Note: the PDK is modified. The flow below ran on IHP SG13G2 with a modified .lib file, in which the cells' delays, pin capacitances and power were randomly rescaled. The results are therefore not those of the original IHP SG13G2. The other PDK files (.lef, .gds, wire RC) are unchanged.

--- src/rtl/inst_fetch_unit_pkg.sv ---
// Shared widths and constants for the instruction fetch unit.
package inst_fetch_unit_pkg;

  localparam int          INST_BUS_W      = 32;
  localparam int          INST_ADDR_BUS_W = 32;
  localparam logic [31:0] RESET_PC_DEF    = 32'h0000_0000;
  localparam int          PC_INC          = 4;

  function automatic int cnt_w(input int depth);
    return $clog2(depth) + 1;
  endfunction

endpackage

--- src/rtl/inst_fetch_unit_fetch_fifo.sv ---
// Synchronous first-word-fall-through FIFO; the head entry is visible on rdata
// whenever the FIFO is non-empty.
module fetch_fifo
  import inst_fetch_unit_pkg::*;
#(
  parameter int WIDTH = 64,
  parameter int DEPTH = 4
) (
  input  logic                   clk,
  input  logic                   rst,
  input  logic                   push,
  input  logic [WIDTH-1:0]       wdata,
  input  logic                   pop,
  input  logic                   flush,
  output logic [WIDTH-1:0]       rdata,
  output logic [cnt_w(DEPTH)-1:0] count,
  output logic                   empty,
  output logic                   full
);

  localparam int PW = $clog2(DEPTH);
  localparam int CW = cnt_w(DEPTH);

  logic [WIDTH-1:0] r_mem [DEPTH];
  logic [PW-1:0]    r_wr_ptr;
  logic [PW-1:0]    r_rd_ptr;
  logic [CW-1:0]    r_count;
  logic             w_do_push;
  logic             w_do_pop;

  assign empty = (r_count == '0);
  assign full  = (r_count == CW'(DEPTH));
  assign count = r_count;
  assign rdata = r_mem[r_rd_ptr];

  // A push into a full FIFO is allowed when the head leaves in the same cycle.
  assign w_do_pop  = pop && !empty;
  assign w_do_push = push && (!full || w_do_pop);

  always_ff @(posedge clk) begin
    if (rst || flush) begin
      r_wr_ptr <= '0;
      r_rd_ptr <= '0;
      r_count  <= '0;
    end else begin
      if (w_do_push) r_wr_ptr <= r_wr_ptr + PW'(1);
      if (w_do_pop)  r_rd_ptr <= r_rd_ptr + PW'(1);
      case ({w_do_push, w_do_pop})
        2'b10:   r_count <= r_count + CW'(1);
        2'b01:   r_count <= r_count - CW'(1);
        default: r_count <= r_count;
      endcase
    end
  end

  always_ff @(posedge clk) begin
    if (w_do_push) r_mem[r_wr_ptr] <= wdata;
  end

endmodule

--- src/rtl/inst_fetch_unit.sv ---
// Sequential instruction prefetcher between the core fetch stage and a pipelined
// instruction memory, with redirect flush and stale-response discard.
module inst_fetch_unit
  import inst_fetch_unit_pkg::*;
#(
  parameter int                ADDR_W   = INST_ADDR_BUS_W,
  parameter int                DATA_W   = INST_BUS_W,
  parameter int                DEPTH    = 4,
  parameter logic [ADDR_W-1:0] RESET_PC = RESET_PC_DEF
) (
  input  logic              clk,
  input  logic              rst,
  input  logic              redirect_valid_i,
  input  logic [ADDR_W-1:0] redirect_pc_i,
  output logic              inst_valid_o,
  input  logic              inst_ready_i,
  output logic [DATA_W-1:0] inst_o,
  output logic [ADDR_W-1:0] inst_pc_o,
  output logic              mem_req_o,
  output logic [ADDR_W-1:0] mem_addr_o,
  input  logic              mem_rvalid_i,
  input  logic [DATA_W-1:0] mem_rdata_i
);

  localparam int                CW      = cnt_w(DEPTH);
  localparam logic [CW:0]       DEPTH_C = (CW+1)'(DEPTH);
  localparam logic [ADDR_W-1:0] INC     = ADDR_W'(PC_INC);

  logic [ADDR_W-1:0]        r_fetch_pc;
  logic [ADDR_W-1:0]        r_resp_pc;
  logic [CW-1:0]            r_outst;
  logic [CW-1:0]            r_discard;

  logic [CW-1:0]            w_count;
  logic                     w_empty;
  logic                     w_full;
  logic [ADDR_W+DATA_W-1:0] w_head;
  logic                     w_rv_acc;
  logic                     w_push;
  logic                     w_pop;
  logic [ADDR_W-1:0]        w_redir_pc;
  logic [1:0]               w_unused_pc_bits;

  assign w_unused_pc_bits = redirect_pc_i[1:0];
  assign w_redir_pc       = {redirect_pc_i[ADDR_W-1:2], 2'b00};

  // Credit covers buffered entries plus every in-flight request, including ones
  // that will be discarded, so a response always finds room in the FIFO.
  assign mem_req_o  = !rst && !redirect_valid_i &&
                      (({1'b0, w_count} + {1'b0, r_outst}) < DEPTH_C);
  assign mem_addr_o = r_fetch_pc;

  assign w_rv_acc = mem_rvalid_i && (r_outst != '0);
  assign w_push   = w_rv_acc && (r_discard == '0) && !redirect_valid_i;
  assign w_pop    = inst_valid_o && inst_ready_i;

  assign inst_valid_o = !w_empty && !redirect_valid_i;
  assign inst_o       = w_empty ? '0 : w_head[DATA_W-1:0];
  assign inst_pc_o    = w_empty ? '0 : w_head[ADDR_W+DATA_W-1:DATA_W];

  always_ff @(posedge clk) begin
    if (rst) begin
      r_fetch_pc <= RESET_PC;
      r_resp_pc  <= RESET_PC;
      r_outst    <= '0;
      r_discard  <= '0;
    end else begin
      case ({mem_req_o, w_rv_acc})
        2'b10:   r_outst <= r_outst + CW'(1);
        2'b01:   r_outst <= r_outst - CW'(1);
        default: r_outst <= r_outst;
      endcase

      if (redirect_valid_i) begin
        r_fetch_pc <= w_redir_pc;
        r_resp_pc  <= w_redir_pc;
        r_discard  <= r_outst - CW'(w_rv_acc);
      end else begin
        if (mem_req_o) r_fetch_pc <= r_fetch_pc + INC;
        if (w_push)    r_resp_pc  <= r_resp_pc + INC;
        if (w_rv_acc && (r_discard != '0)) r_discard <= r_discard - CW'(1);
      end
    end
  end

  fetch_fifo #(
    .WIDTH (ADDR_W + DATA_W),
    .DEPTH (DEPTH)
  ) u_fifo (
    .clk   (clk),
    .rst   (rst),
    .push  (w_push),
    .wdata ({r_resp_pc, mem_rdata_i}),
    .pop   (w_pop),
    .flush (redirect_valid_i),
    .rdata (w_head),
    .count (w_count),
    .empty (w_empty),
    .full  (w_full)
  );

  a_no_overflow : assert property (@(posedge clk) disable iff (rst)
    !(w_push && w_full && !w_pop));

endmodule

--- config.mk ---
export PLATFORM = ihp-sg13g2
export DESIGN_NAME = inst_fetch_unit
export DESIGN_NICKNAME = d
export VERILOG_FILES = /design/src/rtl/inst_fetch_unit_pkg.sv /design/src/rtl/inst_fetch_unit_fetch_fifo.sv /design/src/rtl/inst_fetch_unit.sv
export SDC_FILE = /design/constraint.sdc
export NUM_CORES = 1
export LEC_CHECK = 0
export BUFFER_PORTS_ARGS = -buffer_cell sg13g2_buf_2
export CAP_MARGIN = 20
export CORE_AREA = 20 20 252 255
export DETAILED_ROUTE_END_ITERATION = 12
export DIE_AREA = 0 0 272 275
export LIB_FILES = /design/modified/sg13g2_stdcell_typ_1p20V_25C.lib
export PLACE_DENSITY_LB_ADDON = 0.25
export SLEW_MARGIN = 30
export SYNTH_ARGS = -nofsm -noshare
export SYNTH_HDL_FRONTEND = slang
export SYNTH_SLANG_ARGS = --single-unit
--- constraint.sdc ---
create_clock -name clk -period 1.8 [get_ports clk]
set_clock_uncertainty 0.05 [all_clocks]
set_input_delay 0.18 -clock clk [delete_from_list [all_inputs] [get_ports clk]]
set_output_delay 0.18 -clock clk [all_outputs]
set_load 0.005 [all_outputs]
--- ihp-sg13g2_excerpts/config.mk ---
# From ihp-sg13g2/config.mk (excerpt)
# The design's config.mk overrides what is set with ?=.
export DONT_USE_CELLS += \
sg13g2_lgcp_1 \
sg13g2_sighold \
sg13g2_slgcp_1 \
sg13g2_dfrbp_2
export MIN_ROUTING_LAYER    ?= Metal2
export MAX_ROUTING_LAYER    ?= Metal5
--- ihp-sg13g2_excerpts/tech.lef ---
# From ihp-sg13g2/lef/sg13g2_tech.lef (excerpt)
LAYER Metal2
  TYPE ROUTING ;
  DIRECTION VERTICAL ;
  PITCH 0.48 ;
  WIDTH 0.20 ;
END Metal2
LAYER Metal3
  TYPE ROUTING ;
  DIRECTION HORIZONTAL ;
  PITCH 0.42 ;
  WIDTH 0.20 ;
END Metal3
LAYER Metal4
  TYPE ROUTING ;
  DIRECTION VERTICAL ;
  PITCH 0.48 ;
  WIDTH 0.20 ;
END Metal4
LAYER Metal5
  TYPE ROUTING ;
  DIRECTION HORIZONTAL ;
  PITCH 0.42 ;
  WIDTH 0.20 ;
END Metal5
# From ihp-sg13g2/lef/sg13g2_stdcell.lef (excerpt)
SITE CoreSite
  CLASS CORE ;
  SIZE 0.48 BY 3.78 ;
END CoreSite
--- ihp-sg13g2_excerpts/setRC.tcl ---
# From ihp-sg13g2/setRC.tcl (excerpt)
# kohm/um and pF/um, for estimates until the routed wires are extracted.
set_layer_rc -layer Metal2 -resistance 2.53519E-03 -capacitance 1.69121E-04
set_layer_rc -layer Metal3 -resistance 1.54329E-03 -capacitance 1.82832E-04
set_layer_rc -layer Metal4 -resistance 6.31424E-04 -capacitance 1.66454E-04
set_layer_rc -layer Metal5 -resistance 6.84051E-04 -capacitance 8.57431E-05
set_wire_rc -signal -resistance 2.07259E-03 -capacitance 1.73072E-04
set_wire_rc -clock -resistance 2.48603E-03 -capacitance 1.44812E-04
--- ihp-sg13g2_excerpts/modified/cells.lib ---
/* modified .lib: these are not the original PDK's values */
/* An excerpt, not the whole library; the values are the modified ones that the flow read. It holds,
   for a selection of cell families, the type with the most total area after synthesis of run 1.
   Some cells of the worst setup path after synthesis of run 1 are included. Delay tables are given
   for some arcs of that path, cut to the rows and columns near its slews and loads. Where several
   tables fit an arc's edges, the slowest sets its delay; tables that set no delay on this path are
   left out. The other tables are samples, cut to their first index points. Other cells, attributes
   and tables are omitted. */
/* /design/modified/sg13g2_stdcell_typ_1p20V_25C.lib (modified) */
library (sg13g2_stdcell_typ_1p20V_25C) {
  delay_model : table_lookup;
  capacitive_load_unit (1,pf);
  leakage_power_unit : "1pW";
  time_unit : "1ns";
  voltage_unit : "1V";
  nom_voltage : 1.2;
  power_lut_template (POWER_7x7ds1) {
    variable_1 : input_transition_time;
    variable_2 : total_output_net_capacitance;
  }
  lu_table_template (TIMING_DELAY_7x7ds1) {
    variable_1 : input_net_transition;
    variable_2 : total_output_net_capacitance;
  }
  power_lut_template (passive_POWER_7x1ds1) {
    variable_1 : input_transition_time;
  }
  cell (sg13g2_a21oi_1) {
    area : 9.072;
    cell_leakage_power : 188.887;
    pin (Y) {
      direction : "output";
      function : "!((A1*A2)+B1)";
      timing () {
        related_pin : "A1";
        timing_sense : negative_unate;
        timing_type : combinational;
        cell_rise (TIMING_DELAY_7x7ds1) {
          index_1 ("0.0186, 0.0966");
          index_2 ("0.001, 0.0234");
          values ( \
            "0.0408119, 0.155472", \
            "0.0632036, 0.183711" \
          );
        }
      }
    }
    pin (A1) {
      direction : "input";
      capacitance : 0.00331531;
    }
    pin (A2) {
      direction : "input";
      capacitance : 0.00335444;
    }
    pin (B1) {
      direction : "input";
      capacitance : 0.00316612;
    }
  }
  cell (sg13g2_and4_1) {
    area : 14.5152;
    cell_leakage_power : 325.085;
    pin (X) {
      direction : "output";
      function : "(A*B*C*D)";
      timing () {
        related_pin : "A";
        timing_sense : positive_unate;
        timing_type : combinational;
        cell_rise (TIMING_DELAY_7x7ds1) {
          index_1 ("0.0186, 0.0966, 0.174");
          index_2 ("0.001, 0.0234");
          values ( \
            "0.149056, 0.257611", \
            "0.188457, 0.297911", \
            "0.220637, 0.331292" \
          );
        }
      }
    }
    pin (A) {
      direction : "input";
      capacitance : 0.00265414;
    }
    pin (B) {
      direction : "input";
      capacitance : 0.00279528;
    }
    pin (C) {
      direction : "input";
      capacitance : 0.00279013;
    }
    pin (D) {
      direction : "input";
      capacitance : 0.00279905;
    }
  }
  cell (sg13g2_buf_1) {
    area : 7.2576;
    cell_leakage_power : 230.563;
    pin (X) {
      direction : "output";
      function : "A";
    }
    pin (A) {
      direction : "input";
      capacitance : 0.00235393;
    }
  }
  cell (sg13g2_buf_2) {
    area : 9.072;
    pin (X) {
      direction : "output";
      function : "A";
      timing () {
        related_pin : "A";
        timing_sense : positive_unate;
        timing_type : combinational;
        cell_fall (TIMING_DELAY_7x7ds1) {
          index_1 ("0.0186, 0.0966, 0.174");
          index_2 ("0.001, 0.0468");
          values ( \
            "0.052501, 0.105408", \
            "0.0837027, 0.137728", \
            "0.104217, 0.15988" \
          );
        }
      }
    }
    pin (A) {
      direction : "input";
      capacitance : 0.00272403;
    }
  }
  cell (sg13g2_buf_8) {
    area : 23.5872;
    pin (X) {
      direction : "output";
      function : "A";
      timing () {
        related_pin : "A";
        timing_sense : positive_unate;
        timing_type : combinational;
        cell_rise (TIMING_DELAY_7x7ds1) {
          index_1 ("0.0186, 0.0966, 0.174");
          index_2 ("0.001, 0.1872");
          values ( \
            "0.0480485, 0.110691", \
            "0.0805635, 0.144218", \
            "0.101717, 0.16706" \
          );
        }
      }
    }
    pin (A) {
      direction : "input";
      capacitance : 0.00890841;
    }
  }
  cell (sg13g2_dfrbpq_1) {
    area : 48.9888;
    cell_leakage_power : 1082.29;
    pin (Q) {
      direction : "output";
      function : "IQ";
      timing () {
        related_pin : "CLK";
        timing_sense : non_unate;
        timing_type : rising_edge;
        cell_rise (TIMING_DELAY_7x7ds1) {
          index_1 ("0.0186, 0.0966, 0.174");
          index_2 ("0.001, 0.0234");
          values ( \
            "0.214147, 0.303532", \
            "0.26562, 0.355792", \
            "0.300786, 0.390793" \
          );
        }
      }
    }
    pin (CLK) {
      direction : "input";
      capacitance : 0.00265889;
      internal_power () {
        rise_power (passive_POWER_7x1ds1) {
          index_1 ("0.0186, 0.0966, 0.174");
          values ( \
            "0.00839557, 0.00810198, 0.00812204" \
          );
        }
      }
    }
    pin (D) {
      direction : "input";
      capacitance : 0.00136284;
    }
    pin (RESET_B) {
      direction : "input";
      capacitance : 0.00488319;
    }
    ff (IQ,IQN) {
      clear : "RESET_B'";
      clocked_on : "CLK";
      next_state : "D";
    }
  }
  cell (sg13g2_inv_1) {
    area : 5.4432;
    cell_leakage_power : 99.5451;
    pin (Y) {
      direction : "output";
      function : "!(A)";
      timing () {
        related_pin : "A";
        timing_sense : negative_unate;
        timing_type : combinational;
        cell_rise (TIMING_DELAY_7x7ds1) {
          index_1 ("0.0186, 0.0966");
          index_2 ("0.001, 0.0234, 0.039");
          values ( \
            "0.0168631, 0.0696155, 0.105072", \
            "0.0326634, 0.104451, 0.14132" \
          );
        }
      }
    }
    pin (A) {
      direction : "input";
      capacitance : 0.00312552;
    }
  }
  cell (sg13g2_mux2_1) {
    area : 18.144;
    cell_leakage_power : 472.971;
    pin (X) {
      direction : "output";
      function : "(!S*A0)+(S*A1)";
      timing () {
        related_pin : "S";
        timing_sense : negative_unate;
        timing_type : combinational;
        when : "(A0 * !A1)";
        cell_fall (TIMING_DELAY_7x7ds1) {
          index_1 ("0.0966, 0.174, 0.3294");
          index_2 ("0.001, 0.0234");
          values ( \
            "0.173712, 0.240377", \
            "0.195199, 0.261745", \
            "0.22602, 0.292661" \
          );
        }
      }
      internal_power () {
        related_pin : "S";
        rise_power (POWER_7x7ds1) {
          index_1 ("0.0186, 0.0966, 0.174");
          index_2 ("0.001, 0.0234");
          values ( \
            "0.0084414, 0.00879535", \
            "0.00835645, 0.00869246", \
            "0.00832743, 0.0085976" \
          );
        }
      }
    }
    pin (A0) {
      direction : "input";
      capacitance : 0.00297519;
    }
    pin (A1) {
      direction : "input";
      capacitance : 0.00308653;
    }
    pin (S) {
      direction : "input";
      capacitance : 0.00540383;
    }
  }
  cell (sg13g2_nand3_1) {
    area : 9.072;
    cell_leakage_power : 240.63;
    pin (Y) {
      direction : "output";
      function : "!(A*B*C)";
      timing () {
        related_pin : "A";
        timing_sense : negative_unate;
        timing_type : combinational;
        cell_rise (TIMING_DELAY_7x7ds1) {
          index_1 ("0.0186, 0.0966, 0.174");
          index_2 ("0.001, 0.0234, 0.039");
          values ( \
            "0.019214, 0.0670404, 0.0994695", \
            "0.0369707, 0.099276, 0.132748", \
            "0.0457819, 0.124892, 0.162221" \
          );
        }
      }
    }
    pin (A) {
      direction : "input";
      capacitance : 0.00420446;
    }
    pin (B) {
      direction : "input";
      capacitance : 0.00439386;
    }
    pin (C) {
      direction : "input";
      capacitance : 0.00434959;
    }
  }
  cell (sg13g2_nor2b_1) {
    area : 9.072;
    cell_leakage_power : 346.486;
    pin (Y) {
      direction : "output";
      function : "!(A+!B_N)";
      internal_power () {
        related_pin : "B_N";
        rise_power (POWER_7x7ds1) {
          index_1 ("0.0186, 0.0966");
          index_2 ("0.001, 0.0234, 0.039");
          values ( \
            "0.00353633, 0.00367189, 0.00366221", \
            "0.00345558, 0.0036291, 0.00370503" \
          );
        }
      }
    }
    pin (A) {
      direction : "input";
      capacitance : 0.00298195;
    }
    pin (B_N) {
      direction : "input";
      capacitance : 0.00231125;
    }
  }
  cell (sg13g2_nor3_1) {
    area : 9.072;
    pin (Y) {
      direction : "output";
      function : "!(A+B+C)";
      timing () {
        related_pin : "B";
        timing_sense : negative_unate;
        timing_type : combinational;
        cell_rise (TIMING_DELAY_7x7ds1) {
          index_1 ("0.0186, 0.0966, 0.174");
          index_2 ("0.001, 0.0234, 0.039");
          values ( \
            "0.0927274, 0.351214, 0.529008", \
            "0.125428, 0.388562, 0.566834", \
            "0.14615, 0.422673, 0.60105" \
          );
        }
      }
    }
    pin (A) {
      direction : "input";
      capacitance : 0.0030712;
    }
    pin (B) {
      direction : "input";
      capacitance : 0.00308271;
    }
    pin (C) {
      direction : "input";
      capacitance : 0.00295674;
    }
  }
  cell (sg13g2_nor4_1) {
    area : 10.8864;
    pin (Y) {
      direction : "output";
      function : "!(A+B+C+D)";
      timing () {
        related_pin : "A";
        timing_sense : negative_unate;
        timing_type : combinational;
        cell_rise (TIMING_DELAY_7x7ds1) {
          index_1 ("0.0186, 0.0966, 0.174");
          index_2 ("0.001, 0.0234");
          values ( \
            "0.150631, 0.497383", \
            "0.183509, 0.531275", \
            "0.205416, 0.556377" \
          );
        }
      }
    }
    pin (A) {
      direction : "input";
      capacitance : 0.00304648;
    }
    pin (B) {
      direction : "input";
      capacitance : 0.00306306;
    }
    pin (C) {
      direction : "input";
      capacitance : 0.00303178;
    }
    pin (D) {
      direction : "input";
      capacitance : 0.00288924;
    }
  }
  cell (sg13g2_o21ai_1) {
    area : 9.072;
    cell_leakage_power : 286.206;
    pin (Y) {
      direction : "output";
      function : "!((A1+A2)*B1)";
      timing () {
        related_pin : "A1";
        timing_sense : negative_unate;
        timing_type : combinational;
        cell_rise (TIMING_DELAY_7x7ds1) {
          index_1 ("0.0186, 0.0966");
          index_2 ("0.001, 0.0234");
          values ( \
            "0.0835519, 0.279534", \
            "0.119185, 0.32004" \
          );
        }
      }
    }
    pin (A1) {
      direction : "input";
      capacitance : 0.00411329;
    }
    pin (A2) {
      direction : "input";
      capacitance : 0.00407553;
    }
    pin (B1) {
      direction : "input";
      capacitance : 0.00391575;
    }
  }
  cell (sg13g2_or3_1) {
    area : 12.7008;
    cell_leakage_power : 234.092;
    pin (X) {
      direction : "output";
      function : "(A+B+C)";
    }
    pin (A) {
      direction : "input";
      capacitance : 0.00262017;
    }
    pin (B) {
      direction : "input";
      capacitance : 0.00255291;
    }
    pin (C) {
      direction : "input";
      capacitance : 0.00242711;
    }
  }
  cell (sg13g2_or4_1) {
    area : 14.5152;
    pin (X) {
      direction : "output";
      function : "(A+B+C+D)";
      timing () {
        related_pin : "C";
        timing_sense : positive_unate;
        timing_type : combinational;
        cell_fall (TIMING_DELAY_7x7ds1) {
          index_1 ("0.0186, 0.0966");
          index_2 ("0.001, 0.0234, 0.039");
          values ( \
            "0.212785, 0.323683, 0.37718", \
            "0.245587, 0.357303, 0.410583" \
          );
        }
      }
    }
    pin (A) {
      direction : "input";
      capacitance : 0.00261373;
    }
    pin (B) {
      direction : "input";
      capacitance : 0.00252212;
    }
    pin (C) {
      direction : "input";
      capacitance : 0.00248903;
    }
    pin (D) {
      direction : "input";
      capacitance : 0.00240611;
    }
  }
  cell (sg13g2_tiehi) {
    area : 7.2576;
    cell_leakage_power : 87.0991;
    pin (L_HI) {
      direction : "output";
      function : "1";
    }
  }
  cell (sg13g2_xnor2_1) {
    area : 14.5152;
    cell_leakage_power : 321.366;
    pin (Y) {
      direction : "output";
      function : "!(A^B)";
      timing () {
        related_pin : "A";
        timing_sense : non_unate;
        timing_type : combinational;
        cell_rise (TIMING_DELAY_7x7ds1) {
          index_1 ("0.0186, 0.0966");
          index_2 ("0.001, 0.0234");
          values ( \
            "0.0456927, 0.156589", \
            "0.0688278, 0.18361" \
          );
        }
      }
    }
    pin (A) {
      direction : "input";
      capacitance : 0.0053407;
    }
    pin (B) {
      direction : "input";
      capacitance : 0.00483389;
    }
  }
}
# results with the modified .lib
# --- Word-level counts from Yosys, hierarchy flattened ---
# Memory sizes are Yosys's and may differ from the RTL's. A register that Yosys moved wholly into a read port is not among the register bits.
# Index checks and enable logic that the tools add are counted.
classes:
  addsub: 11
  magnitude_cmp: 1
  eq_ne: 5
  n_mux: 14
  n_reduce_logical: 26
op_table:
  columns: ["operator", "n"]
  rows:
  - ["$mux W32", 6]
  - ["$add A32 B3 Y32 const B", 2]
  - ["$pmux W3 S2", 2]
  - ["$logic_and A1 B1 Y1", 10]
  - ["$reduce_bool A2 Y1", 5]
  - ["$sub A3 B1 Y3 const B", 3]
  - ["$add A3 B1 Y3 const B", 2]
  - ["$logic_not A3 Y1", 2]
  - ["$mux W3", 2]
  - ["$reduce_bool A3 Y1", 2]
  - ["$add A2 B1 Y2 const B", 2]
  - ["$add A3 B3 Y4", 1]
  - ["$eq A2 B1 Y1 const B", 2]
  - ["$eq A2 B2 Y1 const B", 2]
  - ["$logic_not A1 Y1", 4]
  - ["$lt A4 B3 Y1 const B", 1]
  - ["$mux W2", 2]
  - ["$eq A3 B3 Y1 const B", 1]
  - ["$sub A3 B1 Y3", 1]
  - ["$logic_or A1 B1 Y1", 2]
  - ["$mux W1", 2]
  - ["$reduce_or A2 Y1", 1]
word_totals:
  register_bits: 77
  ram_bits: 256
  in_bits: 69
  output_inout_bits: 98
  wordCells: 67
  memories: 1
mem_list:
  columns: ["memory", "words", "word_bits", "rd", "rd_clocked_by_memory_dff", "wr", "line_no", "text"]
  rows:
  - ["u_fifo.r_mem", 4, 64, 1, 1, 1, "inst_fetch_unit_fetch_fifo.sv:24", "logic [WIDTH-1:0] r_mem [DEPTH];"]

# --- Depth between registers and ports, before layout ---
# Gate-level depths: netlist of run 1.
depth:
  ltp_word: 9
  mapped_depth: 10
  depth_no_buf: 6

# --- By module ---
# Synthesis of run 1 repeated with hierarchy kept, for this count alone.
unflattened:
  cells_unflattened: 1196
  area_unflattened_um2: 29146.5
modules_own_cells:
  columns: ["mod", "n_inst", "cells_per_inst", "area_per_inst_um2", "seq_area_each_um2"]
  rows:
  - ["fetch_fifo", 1, 681, 21442.6, 12982.0]
  - ["inst_fetch_unit", 1, 515, 7703.9, 3233.3]

# --- Least setup slack after synthesis of run 1 ---
# Ideal clock, no wire load.
synth_timing:
  path_kind: "reg2reg"
  from: "register r_outst[0]"
  to: "register r_resp_pc[31]"
  setup_ns: 0.186
  t_arrival_ns: 1.368
  required_ns: 1.564
  slack_ns: 0.196
  stages_incl_launch_ff: 9
  path_buffers: 3
  period_less_slack_ns: 1.604
  path_cell_list: "dfrbpq_1 -> buf_8 -> nor3_2 -> or4_1 -> buf_2 -> buf_4 -> nor4_1 -> mux2_1 -> nor3_1"
synth_via:
  elab_chain_len: 5
synth_rtl:
  columns: ["item", "line_no", "text"]
  rows:
  - ["start, declared", "inst_fetch_unit.sv:31", "logic [CW-1:0] r_outst;"]
  - ["start signal, assigned", "inst_fetch_unit.sv:69", "2'b10: r_outst <= r_outst + CW'(1);"]
  - ["start signal, assigned", "inst_fetch_unit.sv:70", "2'b01: r_outst <= r_outst - CW'(1);"]
  - ["start signal, assigned", "inst_fetch_unit.sv:71", "default: r_outst <= r_outst;"]
  - ["$reduce_bool A3 Y1", "inst_fetch_unit.sv:53", "assign w_rv_acc = mem_rvalid_i && (r_outst != '0);"]
  - ["$logic_and A1 B1 Y1", "inst_fetch_unit.sv:53", null]
  - ["$logic_and A1 B1 Y1 (2 in a row)", "inst_fetch_unit.sv:54", "assign w_push = w_rv_acc && (r_discard == '0) && !redirect_valid_i;"]
  - ["$reduce_bool A2 Y1 (no source line)", null, null]
  - ["end signal, assigned", "inst_fetch_unit.sv:76", "r_resp_pc <= w_redir_pc;"]
  - ["end signal, assigned", "inst_fetch_unit.sv:80", "if (w_push) r_resp_pc <= r_resp_pc + INC;"]
  - ["end, declared", "inst_fetch_unit.sv:30", "logic [ADDR_W-1:0] r_resp_pc;"]
# No other way between the ends.
# A chain may end at the register's enable or synchronous reset.

# --- Worst setup path after layout of run 1 ---
layout_timing:
  from: "register r_discard[0]"
  to: "register r_resp_pc[24]"
layout_via:
  elab_chain_len: 4
layout_rtl:
  columns: ["item", "line_no", "text"]
  rows:
  - ["start, declared", "inst_fetch_unit.sv:32", "logic [CW-1:0] r_discard;"]
  - ["start signal, assigned", "inst_fetch_unit.sv:77", "r_discard <= r_outst - CW'(w_rv_acc);"]
  - ["start signal, assigned", "inst_fetch_unit.sv:81", "if (w_rv_acc && (r_discard != '0)) r_discard <= r_discard - CW'(1);"]
  - ["$logic_not A3 Y1", "inst_fetch_unit.sv:54", null]
  - ["$logic_and A1 B1 Y1 (2 in a row)", "inst_fetch_unit.sv:54", null]
  - ["$reduce_bool A2 Y1 (no source line)", null, null]
# No other way between the ends.

# --- Cells and area after synthesis of run 1, for the excerpt's cell types ---
synth_cell_usage:
  columns: ["cell_type", "n", "total_area_um2"]
  rows:
  - ["dfrbpq_1", 323, 15823.4]
  - ["mux2_1", 250, 4536.0]
  - ["nor2b_1", 72, 653.2]
  - ["buf_1", 80, 580.6]
  - ["a21oi_1", 59, 535.2]
  - ["nand3_1", 44, 399.2]
  - ["buf_8", 15, 353.8]
  - ["o21ai_1", 36, 326.6]
  - ["xnor2_1", 22, 319.3]
  - ["nor4_1", 26, 283.0]
  - ["nor3_1", 29, 263.1]
  - ["buf_2", 24, 217.7]
  - ["and4_1", 13, 188.7]
  - ["inv_1", 22, 119.8]
  - ["or3_1", 7, 88.9]
  - ["or4_1", 3, 43.5]
  - ["tiehi", 1, 7.3]
  - ["types not in the excerpt (17)", 268, 4555.4]
  - ["all cells", 1294, 29294.7]

# --- Cell delays on the worst setup path before layout of run 1 ---
# Ideal clock, no wire load.
synth_path_start:
  path_kind: "reg2reg"
  launch_clock_arrival_ns: 0.0000
synth_path_arcs:
  columns: ["cell_type", "pins", "edges", "input_transition_ns", "fanout", "load_pF", "arc_delay_ns"]
  rows:
  - ["dfrbpq_1", "CLK->Q", "rise->rise", 0.0000, 1, 0.0091, 0.2340]
  - ["buf_8", "A->X", "rise->rise", 0.0659, 9, 0.0330, 0.0786]
  - ["nor3_2", "B->Y", "rise->fall", 0.0274, 6, 0.0201, 0.0677]
  - ["or4_1", "C->X", "fall->fall", 0.0615, 1, 0.0027, 0.2392]
  - ["buf_2", "A->X", "fall->fall", 0.0527, 9, 0.0455, 0.1180]
  - ["buf_4", "A->X", "fall->fall", 0.0691, 10, 0.0315, 0.0929]
  - ["nor4_1", "A->Y", "fall->rise", 0.0344, 1, 0.0054, 0.2262]
  - ["mux2_1", "S->X", "rise->fall", 0.2031, 1, 0.0031, 0.2072]
  - ["nor3_1", "B->Y", "fall->rise", 0.0364, 1, 0.0014, 0.1043]
synth_path_end:
  t_arrival_ns: 1.3681
  required_ns: 1.5637
  slack_ns: 0.1956

# results with the modified .lib
==> results.toml, run 1 <==
[run_status]
status = "finished clean"

[logic_synthesis]
ys.warnings.count = 1
synth_comb_area_leader = "multiplexers"
synth_seq_area_share_pct = 54.0
synth-seq-cells = 323
synth_area_sq_mm = 0.0293
synth_cells = 1294
avgSynthCellArea_sq_um = 22.6
yosysUniqueCellTypes = 34
synth_xor_area_share_pct = 1.39
yosys.area_share.simple_pct = 11.7
muxShareOfSynthArea_pct = 23.5
synth_compound_area_share_pct = 4.09

[power_and_ir_drop]
powerDensity_mw_per_mm2 = 505
ir_worst_vdd_mv = 17.3
power_leakage_nw = 2280

[finish]
diodes = 0
areaGrowthSynthToFinish_pct = 22.5
final_nets = 1966
drive_above_1_share_pct = 15.6
final_common_cell = "tiehi"
stdcell_count = 1903
final_cell_mix = "323 x tiehi, 321 x dfrbpq_1, 250 x mux2_1"

[floorplan]
top_level_ports = 167
start_util_pct = 54.8
std_cell_rows = 61
fp.coreArea_sq_mm = 0.0535
die_w_um = 272
nWellTaps = 0
chipHeight_um = 275
fp.dieArea_sq_mm = 0.0748

[global_routing]
grt_pass1_vias = 12100
antenna_found_initial = 0
grt_max_degree = 9
grt_first_pass_wirelength_mm = 83.4
gr-total-overflow = 0
grt_usage_pct = 9.27

[critical_path]
cp.arrival_ns = 1.80
required_ns = 1.86
crit_type = "reg -> reg"
cp-end-kind = "flip-flop"
crit_fanout = 5
worstSetupStartpointType = "flip-flop"

[sta]
rsz0062_at_grt = "true"
worst_slew_pin_slew_ns = 0.330
tns_ns = 0
relSlewSlack_pct = 86.8
drv_fanout = 0
timing_hold_violations_final = 0
fin_hold_ws_ns = 0.0490
fmax_ghz = 0.574
fin_crit_sh_pct = 96.8
final-setup-viol-count = 0
fin_crit_ns = 1.74
setup_slack_ns = 0.0577
slew_violations = 0

[routing]
wirelength_metal2_mm = 28.7
wl_mm = 53.8
wl_metal4_mm = 1.08
via_per_inst = 5.82
ant_nets = 0
vias = 11100
post_drt_wl_per_cell_um = 28.3
wl_metal3_mm = 24.0
first_pass_iters = 4
dr.first_iter.drc_count = 440
drcViolationCount = 0

[clocking]
cts_tree = "done"
cts_root_buffer = "buf_8"
cts.clk_slew.worst_paths_ns = 0.02
clock-sinks = 323
clock_path_buffers = 3
h-tree-depth = 3
postCtsHoldBufs = 0
insertion_delay_ns = 0.27
numCtsBuffers = 50

[flow_run]
cap_violations = 0

[placed_design]
post-dp-hpwl_mm = 41.9
dp.cells = 1835
gp_congestion = 0.554
place_worst_setup_slack_ns = 0.0162
io_buffers = 160

[worst_hold_path]
hold_path_class = "in -> reg"
## cell families (layout without fill, tap and decap cells)
family | Yosys count | after routing
buffers and inverters | 158 | 442
AO/OA/AOI/OAI | 123 | 123
multiplexers | 312 | 312
other | 2 | 327
XOR/XNOR | 28 | 28
flip-flops | 323 | 323
AND/OR/NAND/NOR | 348 | 348
## synth_stat cells, drive strengths merged
| cell | instances | area share [%] |
|---|---|---|
| a21o | 8 | 0.35 |
| and3 | 13 | 0.56 |
| or3 | 7 | 0.30 |
| mux4 | 62 | 8.1 |
| a22oi | 15 | 0.56 |
| xnor2 | 22 | 1.1 |
| tiehi | 1 | 0.025 |
| nand4 | 25 | 0.93 |
| nand2 | 42 | 1.0 |
| and4 | 13 | 0.64 |
| and2 | 8 | 0.25 |
| tielo | 1 | 0.025 |
| xor2 | 6 | 0.30 |
| buf | 136 | 4.8 |
| inv | 22 | 0.41 |
| nor3 | 32 | 1.1 |
| or4 | 3 | 0.15 |
| nor2b | 72 | 2.2 |
| nand3 | 44 | 1.4 |
| a221oi | 5 | 0.25 |
| nor4 | 36 | 1.7 |
| o21ai | 36 | 1.1 |
| or2 | 5 | 0.15 |
| nor2 | 32 | 0.79 |
| nand3b | 3 | 0.13 |
| mux2 | 250 | 15 |
| a21oi | 59 | 1.8 |
| nand2b | 13 | 0.40 |
| dfrbpq | 323 | 54 |
## worst paths after layout
path                            start                   to  slack, ns  depth (start not counted)
setup / recovery         r_discard[0]        r_resp_pc[24]       0.06                          7
hold / removal      redirect_pc_i[18]       mem_addr_o[18]       0.05                          3
setup reg to reg         r_discard[0]        r_resp_pc[24]       0.06                          7
hold reg to reg   u_fifo.r_mem[2][34]  u_fifo.r_mem[2][34]       0.33                          2
## layout make-up
cell class	instances	area, sq um
Inverter	22	122
Tie cell	327	2370
Sequential cell	323	15800
Timing Repair Buffer	362	3170
Multi-Input combinational cell	811	12000
Clock buffer	57	2390
Clock inverter	1	10.9
Fill cell	2376	17600
## stage by stage
step	utilization (%)	total power, mW	area, sq um
after global placement	62.3	10.3	33300
final	67.1	18.1	35900
after CTS	66.8	18.2	35700
after floorplan	-	9.91	31700
after detailed placement	62.3	10.4	33300
after global routing	67.1	18.6	35900
## sequential cells by signal (all words and copies together) (netlist names), named ones only
name / cells
r_discard: 3
r_outst: 3
u_fifo.count: 3
mem_addr_o: 30
u_fifo.r_wr_ptr: 2
r_resp_pc: 30
u_fifo.r_mem: 248
u_fifo.r_rd_ptr: 2
## routing by layer
metal | global-route usage (%) | up-vias | part of all wire [%]
Metal1 | - | 5901 | -
Metal2 | 22.4 | 4994 | 53
Metal3 | 15.3 | 188 | 45
Metal4 | 0.0852 | 0 | 2.0
Metal5 | 0 | - | 0
## where the power goes
part	total, mW	switching (mW)	internal [mW]
logic	1.87	0.673	1.20
registers	8.50	0.297	8.21
clock network	7.75	2.12	5.63
total	18.1	3.09	15.0
## critical path, stage by stage, from the launching register on
cell	delay, ns
dfrbpq_1	0.28
nand2b_1	0.11
or4_1	0.30
buf_4	0.09
buf_1	0.11
nor4_1	0.31
mux2_1	0.23
a21o_1	0.09
## what timing repair did
item                       CTS  global route
setup buffers                2             8
resized for setup            1            16
setup endpoints to repair    2            95
pin swaps                    1             6
Note: power is estimated with default switching activity, not from simulation.
==> run 2, diff against run 1 <==
Settings changed: CORE_AREA 20 20 252 255 to 20 20 265 243, DIE_AREA 0 0 272 275 to 0 0 285 263.
# results with the modified .lib
==> results.toml, run 2 (synthesized netlist as in run 1, its figures left out) <==
[flow_run]
cap_violations = 0

[placed_design]
io_buffers = 160
place_area_sq_mm = 0.0333
place_worst_setup_slack_ns = -0.0451
dp.cells = 1830
post-dp-hpwl_mm = 42.0
gp_congestion = 0.553

[finish]
fin_util_pct = 66.7
final_nets = 1954
final_cell_mix = "323 x dfrbpq_1, 323 x tiehi, 250 x mux2_1"
diodes = 0
stdcell_count = 1891
largest_reg_flops = 248
stdcell_area_sq_mm = 0.0358
areaGrowthSynthToFinish_pct = 22.1
largest-register = "u_fifo.r_mem"
drive_above_1_share_pct = 15.4

[routing]
vias = 11100
ant_nets = 0
wl_mm = 54.3
post_drt_wl_per_cell_um = 28.7
first_pass_iters = 5
dr.first_iter.drc_count = 508
via_per_inst = 5.85
drcViolationCount = 0

[sta]
fin_crit_ns = 1.70
fmax_ghz = 0.587
setup_slack_ns = 0.0979
timing_hold_violations_final = 0
fin_crit_sh_pct = 94.6
worst_slew_pin_slew_ns = 0.390
fin_hold_ws_ns = 0.0430
drv_fanout = 0
slew_violations = 0
final-setup-viol-count = 0
tns_ns = 0
rsz0062_at_grt = "true"
relSlewSlack_pct = 84.4

[clocking]
cts.clk_slew.worst_paths_ns = 0.02
insertion_delay_ns = 0.27
cts_root_buffer = "buf_8"
numCtsBuffers = 50
h-tree-depth = 3
postCtsHoldBufs = 0
clock-sinks = 323
clock_path_buffers = 3
cts_tree = "done"

[floorplan]
start_util_pct = 54.6
top_level_ports = 167
chipHeight_um = 263
nWellTaps = 0
fp.coreArea_sq_mm = 0.0537
fp.dieArea_sq_mm = 0.0750
die_w_um = 285
std_cell_rows = 58

[critical_path]
slowest_delay_ns = 0.32
crit_fanout = 8
cpMaxStageDelayCell = "dfrbpq_1"
cp-end-kind = "output pin"
required_ns = 1.57
cp.arrival_ns = 1.47
reg2reg_slack_ns = 0.1
cp_cell_sequence = "buf_8 -> buf_4 -> buf_2 -> mux4_1 -> nor2b_1 -> buf_2"
crit_type = "reg -> out"
worstSetupStartpointType = "flip-flop"
crit_top_cell = "buf_2"

[global_routing]
grt_max_degree = 9
gr-total-overflow = 0
antenna_found_initial = 0
grt_pass1_vias = 12000
grt_usage_pct = 9.40
grt_first_pass_wirelength_mm = 83.8

[power_and_ir_drop]
power_mw = 18.1
powerDensity_mw_per_mm2 = 507
power_leakage_nw = 2300
ir_worst_vdd_mv = 7.19

[worst_hold_path]
hold_path_class = "in -> reg"

[run_status]
status = "finished clean"
==> run 2: final timing paths <==
check                       from             endpoint  depth (start not counted)
max                    flip-flop           inst_o[12]                          6
min            redirect_pc_i[18]       mem_addr_o[18]                          3
max reg2reg      u_fifo.count[1]       mem_addr_o[26]                         10
min reg2reg  u_fifo.r_mem[2][34]  u_fifo.r_mem[2][34]                          2
==> run 2: layer usage <==
| layer | routed length [um] | track usage (%) | vias to the layer above |
|---|---|---|---|
| Metal2 | 28300 | 22.7 | 4989 |
| Metal1 | - | - | 5868 |
| Metal5 | 0 | 0 | - |
| Metal4 | 1010 | 0.0520 | 0 |
| Metal3 | 24900 | 15.6 | 203 |
==> run 2: power by group <==
part / switching [mW] / internal [mW]
Clock: 2.16 / 5.63
Combinational: 0.665 / 1.19
Sequential: 0.296 / 8.21
==> run 2: worst max-delay path: cells and delay by family, from the launching register on <==
kind	cells	cell delay [ns]
flops	1	0.32
buf+inv	4	0.49
simple gates	1	0.11
mux	1	0.28
==> run 2: timing repair <==
action	CTS	global route
pin swaps	1	1
endpoints found under the setup margin	36	85
gates resized for setup	1	12
setup buffers	2	1
hold endpoints to repair	0	0
==> run 2: final cells by class <==
class	instances	area, sq um
Inverter	22	122
Tie cell	327	2370
Multi-Input combinational cell	811	12000
Sequential cell	323	15800
Clock inverter	1	10.9
Timing Repair Buffer	350	3050
Fill cell	2412	17900
Clock buffer	57	2390
==> run 3, diff against run 2 <==
Settings changed: CORE_AREA 20 20 265 243 to 20 20 290 267, DIE_AREA 0 0 285 263 to 0 0 310 287.
# results with the modified .lib
==> results.toml, run 3 (synthesized netlist as in run 1, its figures left out) <==
[run_status]
status = "finished clean"

[global_routing]
grt_first_pass_wirelength_mm = 85.5
grt_usage_pct = 8.09
grt_max_degree = 9
grt_pass1_vias = 12200
antenna_found_initial = 0
gr-total-overflow = 0

[clocking]
cts.clk_slew.worst_paths_ns = 0.02
clock_path_buffers = 3
clock-sinks = 323
h-tree-depth = 3
cts_root_buffer = "buf_8"
insertion_delay_ns = 0.27
postCtsHoldBufs = 0
numCtsBuffers = 50
cts_tree = "done"

[finish]
final_nets = 1963
stdcell_count = 1900
largest_reg_flops = 248
final_common_cell = "tiehi"
stdcell_area_sq_mm = 0.0358
final_cell_mix = "323 x tiehi, 321 x dfrbpq_1, 250 x mux2_1"
largest-register = "u_fifo.r_mem"
drive_above_1_share_pct = 15.5
diodes = 0
num-fill-cells = 3408
areaGrowthSynthToFinish_pct = 22.3

[sta]
final-setup-viol-count = 0
timing_hold_violations_final = 0
tns_ns = 0
drv_fanout = 0
slew_violations = 0
fin_crit_ns = 1.73
fin_crit_sh_pct = 95.9
relSlewSlack_pct = 88.4
fmax_ghz = 0.579
setup_slack_ns = 0.0731
worst_slew_pin_slew_ns = 0.291

[routing]
wl_mm = 55.1
via_per_inst = 5.87
first_pass_iters = 4
ant_nets = 0
dr.first_iter.drc_count = 440
drcViolationCount = 0
post_drt_wl_per_cell_um = 29.0
vias = 11100

[floorplan]
start_util_pct = 44.9
fp.coreArea_sq_mm = 0.0653
chipHeight_um = 287
fp.dieArea_sq_mm = 0.0890
nWellTaps = 0
top_level_ports = 167
std_cell_rows = 64
die_w_um = 310

[flow_run]
cap_violations = 0

[power_and_ir_drop]
powerDensity_mw_per_mm2 = 507
ir_worst_vdd_mv = 18.6
power_mw = 18.2
power_leakage_nw = 3360

[placed_design]
post-dp-hpwl_mm = 42.6
dp.cells = 1837
io_buffers = 160
place_worst_setup_slack_ns = -0.155
place_area_sq_mm = 0.0333
gp_congestion = 0.553

[critical_path]
cp_cell_sequence = "or4_1 -> buf_1 -> nor4_2 -> or3_1 -> and4_1"
slowest_delay_ns = 0.39
cp-end-kind = "flip-flop"
required_ns = 1.85
path_delay_family = "simple AND/OR/NAND/NOR gates"
crit_fanout = 8
cp.arrival_ns = 1.78
cpMaxStageDelayCell = "or4_1"
crit_type = "reg -> reg"
crit_buf_inv = 1
worstSetupStartpointType = "flip-flop"

[worst_hold_path]
hold_path_class = "in -> reg"
## run 3: cell types whose count changed in the layout (fill, tap and decap cells not counted), sizes merged
cell	change
buf	+9
## run 3: timing repair
item	CTS	global route
pin swaps	1	7
endpoints found under the setup margin	41	72
setup buffers	2	4
resized for setup	4	21
## run 3: worst paths after layout
kind                            start                   to  slack (ns)  cells after the start
setup / recovery         r_discard[2]        r_resp_pc[30]        0.07                      5
setup reg to reg         r_discard[2]        r_resp_pc[30]        0.07                      5
hold reg to reg   u_fifo.r_mem[2][34]  u_fifo.r_mem[2][34]        0.33                      2
hold / removal      redirect_pc_i[14]       mem_addr_o[14]        0.05                      3
## run 3: area by class of cell
| type | count | area (sq um) | area share (%) |
|---|---|---|---|
| timing repair buffer | 359 | 3090 | 8.63 |
| clock buffer | 57 | 2390 | 6.67 |
| sequential | 323 | 15800 | 44.2 |
| tie | 327 | 2370 | 6.63 |
| inverter | 22 | 120 | 0.334 |
| multi-input combinational | 811 | 12000 | 33.5 |
| clock inverter | 1 | 10.9 | 0.0304 |
## run 3: worst register-to-register path, stage delays in order, from the launching register on
cell and delay (ns):
dfrbpq_1 0.30, or4_1 0.39, buf_1 0.19, nor4_2 0.27
or3_1 0.17, and4_1 0.19
## run 3: power breakdown
group / switching (mW) / internal (mW)
logic: 0.684 / 1.20
clock network: 2.17 / 5.63
registers: 0.281 / 8.21
## run 3: stage by stage
stage	hold slack, ns	util, %
3_3_place_gp	0.311	51.0
3_5_place_dp	0.317	51.0
5_1_grt	0.0110	54.9
2_1_floorplan	0.240	-
6_report	0.0478	54.9
4_1_cts	0.0213	54.7
## run 3: layer usage
| layer | track usage [%] | wire length [um] | vias up |
|---|---|---|---|
| Metal1 | - | - | 5885 |
| Metal2 | 18.8 | 27800 | 5101 |
| Metal3 | 14.0 | 26400 | 161 |
| Metal4 | 0.0584 | 851 | 2 |
| Metal5 | 0 | 3 | - |
